`config.mk`:
```
export PLATFORM = ihp-sg13g2
export DESIGN_NAME = mc_core
export DESIGN_NICKNAME = d
export VERILOG_FILES = /design/src/rtl/mc_core.sv
export SDC_FILE = /design/constraint.sdc
export NUM_CORES = 2
export LEC_CHECK = 0
export BUFFER_PORTS_ARGS = -buffer_cell sg13g2_buf_2
export CAP_MARGIN = 20
export CORE_MARGIN = 35
export CORE_UTILIZATION = 35
export DETAILED_ROUTE_END_ITERATION = 16
export GPL_TIMING_DRIVEN = 0
export SETUP_SLACK_MARGIN = 0.15
export SLEW_MARGIN = 5
export SYNTH_ARGS = -nofsm -noshare
export SYNTH_HDL_FRONTEND = slang
export SYNTH_SLANG_ARGS = --single-unit
```
`constraint.sdc`:
```
create_clock -name clk -period 24.4 [get_ports clk]
set_input_delay 2.44 -clock clk [delete_from_list [all_inputs] [get_ports clk]]
set_output_delay 2.44 -clock clk [all_outputs]
set_load 0.02 [all_outputs]
```
`src/rtl/mc_core.sv`:
```
// mc_core: multi-cycle core with a FETCH / EXEC / WB / HALT sequencer.
// It has a 32 x DATA_W register file and a 10-op ALU with a comparison flag
// used for branches.
//
// Ports:
//   clk, reset         - clock; asynchronous active-high reset
//   imem_req/addr      - fetch request; byte address equals PC
//   imem_rdata/ack     - instruction word and its completion strobe
//   SW, sw_valid       - external operand (write source 01) and its valid flag
//   HEX                - registered display value (RD1 latched in EXEC)
//   halted             - high while in HALT
//
// Optional feature:
//   MC_CORE_SW_HANDSHAKE_EN - when this macro is defined, an SW-sourced write
//   waits in EXEC until sw_valid=1.
module mc_core #(
    parameter int DATA_W = 32,
    parameter int PC_W   = 32
) (
    input  logic              clk,
    input  logic              reset,
    output logic              imem_req,
    output logic [PC_W-1:0]   imem_addr,
    input  logic [31:0]       imem_rdata,
    input  logic              imem_ack,
    input  logic [DATA_W-1:0] SW,
    input  logic              sw_valid,
    output logic [DATA_W-1:0] HEX,
    output logic              halted
);
    typedef enum logic [1:0] {FETCH, EXEC, WB, HALT} state_t;

    state_t            state;
    logic [31:0]       ir;
    logic [PC_W-1:0]   pc, pc_next_q, pc_calc, se_p;
    logic [DATA_W-1:0] rf [32];
    logic [DATA_W-1:0] wdata_q, wdata, rd1, rd2, se_d, alu;
    logic              cmp, sw_ok;

    // Instruction fields
    logic       f_jmp, f_br, f_we;
    logic [1:0] f_ws;
    logic [3:0] f_op;
    logic [4:0] f_a1, f_a2, f_a3, shamt;
    assign f_jmp = ir[31];
    assign f_br  = ir[30];
    assign f_we  = ir[29];
    assign f_ws  = ir[28:27];
    assign f_op  = ir[26:23];
    assign f_a1  = ir[22:18];
    assign f_a2  = ir[17:13];
    assign f_a3  = ir[12:8];

    assign se_d  = {{(DATA_W-8){ir[7]}}, ir[7:0]};
    assign se_p  = {{(PC_W-8){ir[7]}}, ir[7:0]};

    assign rd1   = (f_a1 == 5'd0) ? '0 : rf[f_a1];
    assign rd2   = (f_a2 == 5'd0) ? '0 : rf[f_a2];
    assign shamt = rd2[4:0];

    always_comb begin
        alu = '0;
        case (f_op)
            4'b0000: alu = rd1 + rd2;
            4'b0001: alu = rd1 - rd2;
            4'b0010: alu = rd1 << shamt;
            4'b0011: alu = {{(DATA_W-1){1'b0}}, ($signed(rd1) < $signed(rd2))};
            4'b0100: alu = {{(DATA_W-1){1'b0}}, (rd1 < rd2)};
            4'b0101: alu = rd1 ^ rd2;
            4'b0110: alu = rd1 >> shamt;
            4'b0111: alu = $signed(rd1) >>> shamt;
            4'b1000: alu = rd1 | rd2;
            4'b1001: alu = rd1 & rd2;
            default: alu = '0;
        endcase
    end

    always_comb begin
        cmp = 1'b0;
        case (f_op)
            4'b1100: cmp = (rd1 == rd2);
            4'b1101: cmp = (rd1 != rd2);
            4'b1110: cmp = ($signed(rd1) <  $signed(rd2));
            4'b1111: cmp = ($signed(rd1) >= $signed(rd2));
            default: cmp = 1'b0;
        endcase
    end

    always_comb begin
        wdata = se_d;
        case (f_ws)
            2'b01:   wdata = SW;
            2'b10:   wdata = alu;
            default: wdata = se_d;
        endcase
    end

    // Offset is a word count; the shift makes it a byte offset. Wraps mod 2^PC_W.
    assign pc_calc = (f_jmp || (f_br && cmp)) ? pc + (se_p << 2) : pc + PC_W'(4);

`ifdef MC_CORE_SW_HANDSHAKE_EN
    assign sw_ok = (f_ws != 2'b01) || sw_valid;
`else
    logic unused_sw_valid;
    assign unused_sw_valid = sw_valid;
    assign sw_ok = 1'b1;
`endif

    assign imem_addr = pc;

    always_ff @(posedge clk or posedge reset) begin
        if (reset) begin
            state     <= FETCH;
            imem_req  <= 1'b1;
            halted    <= 1'b0;
            pc        <= '0;
            pc_next_q <= '0;
            HEX       <= '0;
            ir        <= '0;
            wdata_q   <= '0;
            for (int i = 0; i < 32; i++) rf[i] <= '0;
        end else begin
            case (state)
                FETCH: if (imem_ack) begin
                    ir       <= imem_rdata;
                    imem_req <= 1'b0;
                    state    <= EXEC;
                end
                EXEC: begin
                    HEX <= rd1;
                    if (f_ws == 2'b11) begin
                        halted <= 1'b1;
                        state  <= HALT;
                    end else if (sw_ok) begin
                        // The SW value is captured here, so it may change during WB.
                        wdata_q   <= wdata;
                        pc_next_q <= pc_calc;
                        state     <= WB;
                    end
                end
                WB: begin
                    if (f_we && f_a3 != 5'd0) rf[f_a3] <= wdata_q;
                    pc       <= pc_next_q;
                    imem_req <= 1'b1;
                    state    <= FETCH;
                end
                HALT: ;
                default: state <= FETCH;
            endcase
        end
    end
endmodule
```
### Word level (Yosys, flattened, before mapping)

Cells that the tools add are included.

| word-level totals | value |
|---|---|
| input bits | 68 |
| logic and storage cells | 119 |
| register bits after elaboration | 1,188 |
| output and inout port bits | 66 |

| cells by class | value |
|---|---|
| shift-type cells | 3 |
| order comparisons | 7 |
| bitwise gates (word level) | 7 |
| reductions and logical operators | 17 |
| mux-type cells | 20 |
| equal/unequal tests | 21 |
| add/subtract/negate cells | 4 |

Operators with widths:

| kind | number |
|---|---|
| $bwmux 1024 | 1 |
| $bmux 32 s5 | 2 |
| $pmux 32 s10 | 1 |
| $mux 32 | 8 |
| $demux 32 s5 | 1 |
| $add 32x32->32 | 2 |
| $lt 32x32->1 | 2 |
| $pmux 32 s2 | 1 |
| $add 32x3->32 const B | 1 |
| $and 32x32->32 | 1 |
| $eq 32x32->1 | 1 |
| $ge 32x32->1 | 1 |
| $ne 32x32->1 | 1 |
| $or 32x32->32 | 1 |
| $shl 32x5->32 | 1 |
| $shr 32x5->32 | 1 |
| $sshr 32x5->32 | 1 |
| $sub 32x32->32 | 1 |
| $xor 32x32->32 | 1 |
| $eq 4x4->1 const B | 6 |
| $ge 6x6->1 const B | 3 |
| $not 5->6 | 3 |
| $eq 4x3->1 const B | 4 |
| $reduce_and 2->1 | 6 |
| other kinds (20) | 28 |

### Logic depth before layout (Yosys ltp)

| logic depth | value |
|---|---|
| depth after elaboration | 10 |
| depth in mapped cells | 33 |
| mapped depth without buffers | 19 |

### Worst setup path before layout

Ideal clock, no wire load.

| timing | value |
|---|---|
| kind | reg2reg |
| from | register ir[18] |
| to | register pc_next_q[15] |
| path buffers | 10 |
| data arrival time | 3,449 ps |
| setup time | 128 ps |
| slack | 20,823 ps |
| stages on the path, launching flop included | 29 |
| required time | 24,272 ps |
| period minus slack after synthesis | 3,577 ps |
| cell sequence | dfrbpq_1 buf_16 buf_16 buf_16 buf_16 buf_16 mux4_1 mux2_1 mux4_1 buf_2 xnor2_1 nor3_2 nand4_1 nor4_2 a221oi_1 a221oi_1 o21ai_1 buf_4 o21ai_1 and2_2 a221oi_1 buf_4 or3_1 buf_8 a221oi_1 buf_4 mux2_1 xnor2_1 o21ai_1 |

| on the way | value |
|---|---|
| longest elaborated chain between the ends | 10 |
| elaborated cells between the ends (all ways) | 14 |
| those cells by class | 2 x order compare; 2 x eq/ne; 6 x mux; 1 x bitwise; 3 x reduce/logical |

RTL lines:

| element | line | text |
|---|---|---|
| start: declaration | 34 | `logic [31:0] ir;` |
| start signal: assignment | 125 | `ir <= imem_rdata;` |
| $not 5->6 (implied by the code) | 57 | `assign rd1 = (f_a1 == 5'd0) ? '0 : rf[f_a1];` |
| $bmux 32 s5 | 57 |  |
| $mux 32 (implied by the code) (2 in series) | 57 |  |
| $mux 32 * | 57 |  |
| $ge 32x32->1 (tied with other cells) | 84 | `4'b1111: cmp = ($signed(rd1) >= $signed(rd2));` |
| $pmux 1 s4 * | 80 | `case (f_op)` |
| $logic_and 1x1->1 * | 99 | `assign pc_calc = (f_jmp \|\| (f_br && cmp)) ? pc + (se_p << 2) : pc + PC_W'(4);` |
| $logic_or 1x1->1 * | 99 |  |
| $mux 32 * | 99 |  |
| end signal: assignment | 137 | `pc_next_q <= pc_calc;` |
| end: declaration | 35 | `logic [PC_W-1:0] pc, pc_next_q, pc_calc, se_p;` |

Mark *: on every way between the ends. The rest lies on a longest branch, timed or not. The select of a mux whose other input is x is not followed.
A chain may end at the register's enable or synchronous reset.

### Worst setup path in the final report

| timing | value |
|---|---|
| from | register ir[20] |
| to | register wdata_q[0] |

| on the way | value |
|---|---|
| longest elaborated chain between the ends | 8 |
| elaborated cells between the ends (all ways) | 18 |
| those cells by class | 2 x add/sub; 2 x order compare; 3 x shift; 6 x mux; 4 x bitwise; 1 x reduce/logical |

RTL lines:

| element | line | text |
|---|---|---|
| $not 5->6 (implied by the code) | 57 |  |
| $bmux 32 s5 | 57 |  |
| $mux 32 (implied by the code) (2 in series) | 57 |  |
| $mux 32 * | 57 |  |
| $sub 32x32->32 (tied with other cells) | 65 | `4'b0001: alu = rd1 - rd2;` |
| $pmux 32 s10 * | 63 | `case (f_op)` |
| $pmux 32 s2 * | 91 | `case (f_ws)` |
| end signal: assignment | 136 | `wdata_q <= wdata;` |
| end: declaration | 37 | `logic [DATA_W-1:0] wdata_q, wdata, rd1, rd2, se_d, alu;` |

Marked as above.

==> summary.md <==
| Metric | Value |
|---|---|
| Pre-CTS setup slack | 16,550 ps |
| PortBufs | 132 |
| Max_cap viols | 0 |
| Top-count cell post-synth | mux2_1 |
| Iteration-0 DRC Markers | 9,941 |
| Startpoint types | register |
| Main synth FF type | dfrbpq_1 |
| Crit Path Category | reg -> reg |
| CTS tree | done |
| Register area | 0.0566 mm^2 |
| Largest area contributor in the netlist | dfrbpq_1 |
| Fill cells | 22,100 |
| Largest net degree at the start of global routing | 17 |
| PwrDens | 82.9 mW/mm^2 |
| Flop-to-flop setup slack | 16,160 ps |
| Post-DR vias/cell | 8.86 |
| Core area | 0.372 mm^2 |
| Drt drc | 0 |
| Initial Utilization | 35.2% |
| Fin Setup TNS | 0 ps |
| CTS max path bufs | 4 |
| Final period util | 33.8% |
| Die ar. | 0.465 mm^2 |
| CP required | 24,620 ps |
| Synth Register Bits | 1,156 |
| CP arrival | 8470 ps |
| Layout Cells excl Fill | 7,737 |
| Vias | 68,500 |
| Max-slew headroom | 59.2% |
| Synth area leaders | dfrbpq_1 43%, mux2_1 17%, mux4_1 10% |
| R2R Path Start | ir[20] |
| R2r endpoint | wdata_q[0] |
| Mapped cell area | 0.131 mm^2 |
| Syn Area/Cell | 19.8 um^2 |
| Final clock skew | 36.3 ps |
| CTS resizes | 0 |
| Multi-input gate area | 0.0632 mm^2 |
| GRT Total Usage | 14.4% |
| Global-route wire length before repair | 696,000 um |
| Slew Viols, Final | 0 |
| Maximum vdd drop | 3.84 mV |
| Initial antenna violation count | 7 |
| Gpl congestion | 0.631 |
| Failing checks | fanout limit |
| Final Hold Vio Count | 0 |
| Critical Path Sink | wdata_q[0] |
| Nets | 7,790 |
| Leak | 15,100 nW |
| DP Cell Count | 7,526 |
| CP endpoint kind | register |
| Hold Slack | 281 ps |
| Setup bufs post-CTS | 0 |
| Drt total wl | 542,000 um |
| Routed WL per cell | 70.1 um |
| DR WL Metal3 | 236,000 um |
| Critical Path Most Common Cell | buf_1 |
| Wire length on Metal4 | 87,700 um |
| # IOs | 134 |
| Min Tclk post-route | 8240 ps |
| WL Metal2 | 191,000 um |
| Peak fanout along the critical path | 8 |
| DIE HEIGHT | 682 um |
| Placed wire-length estimate | 433,000 um |
| Synth Net Count | 6,697 |
| Ys Warns | 1 |
| Ratio of cells with drive above 1 in the final layout | 8.89% |
| Yosys top cell area share | 43.3% |
| Worst-Margin Slew | 1020 ps |
| Clock transition at path regs | 30 ps |
| Die X | 682 um |
| Global route overflow | 0 |
| Final setup viols | 0 |
| Number of distinct library cells after synthesis | 40 |
| Root buffer cell | buf_16 |
| Antenna Nets Post-Route | 0 |
| Worst min-delay path category | reg -> reg |
| Sequential area share after synthesis | 43.3% |
| Overall power | 0.0122 W |
| Number of global-route vias before repair | 62,500 |
| First-pass DRT Iterations | 5 |
| Setup ws final | 16,160 ps |
| Clock Sinks | 1,156 |
| Num rows | 161 |
| Post-synth top cells | 1,222 x mux2_1, 1,156 x dfrbpq_1, 622 x o21ai_1 |
| Cts hold-fix bufs | 0 |
| Max stage delay on crit path | 710 ps |
| RSZ-0062 raised after global routing | no |
| Slowest-stage cell, CP | buf_1 |
| Clock latency at the later pin of the worst-skew pair | 460 ps |
| Htree depth | 5 |
| Total clock buffers created by CTS | 194 |
| Syn-to-layout area delta | 12.4% |
| Fmax | 121 MHz |
| Status | complete, but fails checks |
| Cells on worst reg2reg path | 31 |
| Crit path from | ir[20] |
| Cell count after synthesis | 6,629 |
| Max-fanout violation count | 2 |
| Tap Count | 0 |
-- kinds of logic (layout without fill, tap and decap cells) --
group / count (synthesis) / in the layout / synth area share, %
simple gates: 1689 / 1689 / 11.1
xor+xnor: 83 / 83 / 0.920
mux: 1582 / 1582 / 27.4
buf+inv: 968 / 2075 / 8.51
flops: 1156 / 1156 / 43.3
compound gates: 1151 / 1151 / 8.79
other cells: 0 / 1 / 0
-- through the flow --
| stage | cell area (um^2) | util (%) |
|---|---|---|
| 2_1_floorplan | 131000 | - |
| 3_3_place_gp | 132000 | 35.5 |
| 3_5_place_dp | 138000 | 37.0 |
| 4_1_cts | 147000 | 39.5 |
| 5_1_grt | 147000 | 39.5 |
| 6_report | 147000 | 39.5 |
-- registers in the layout, summed over array words and instances, names as in the netlist --
register / cells
HEX: 32
halted: 1
imem_addr: 32
imem_req: 1
ir: 32
pc_next_q: 32
rf: 992
state: 2
wdata_q: 32
-- where the power goes --
group	switching, W	internal, W
Combinational	0.00383	0.00265
Clock	0.000655	0.00125
Sequential	0.000325	0.00348
Total	0.00481	0.00738
-- cells in the final DEF (no fill, tap or decap), types with 59 or more instances in the layout --
cell type / instances
a21oi_1: 225
a221oi_1: 120
a22oi_1: 135
and2_1: 76
buf_1: 1320
buf_16: 255
buf_2: 213
buf_4: 66
buf_8: 117
dfrbpq_1: 1156
inv_1: 97
mux2_1: 1222
mux4_1: 360
nand2_1: 510
nand2b_1: 92
nand3_1: 82
nor2_1: 463
nor3_1: 94
o21ai_1: 622
xnor2_1: 59
-- worst min path at each step --
stage | from | endpoint | cells after the start
5_1_grt | pc_next_q[24] | imem_addr[24] | 2
3_5_place_dp | pc_next_q[22] | pc_next_q[22] | 2
4_1_cts | pc_next_q[24] | imem_addr[24] | 2
2_1_floorplan | pc_next_q[9] | pc_next_q[9] | 2
6_report | HEX[13] | HEX[13] | 2
3_3_place_gp | HEX[28] | HEX[28] | 2
-- layer usage --
| metal | up-vias | track usage (%) | share of wire (%) |
|---|---|---|---|
| Metal5 | - | 2.19 | 5.1 |
| Metal4 | 1055 | 4.90 | 16 |
| Metal3 | 6985 | 23.2 | 44 |
| Metal2 | 33100 | 28.0 | 35 |
| Metal1 | 27400 | - | - |
-- critical path, delay by kind of cell (launching register included) --
family                 cells  cell delay, ps
multiplexers               2             410
flip-flops                 1             190
XOR/XNOR                   1             280
AO/OA/AOI/OAI              7            1660
AND/OR/NAND/NOR            6             980
buffers and inverters     15            4420
-- layout make-up --
type / count / share of cell area [%]
diodes: 1 / 0.00370
plain buffers: 865 / 7.18
clock buffers: 209 / 6.44
clock inverters: 1 / 0.00740
inverters: 103 / 0.388
multi-input cells: 4505 / 42.9
flip-flops and latches: 1156 / 38.5
repair buffers: 897 / 4.59
Note: power is estimated with default switching activity, not from simulation.
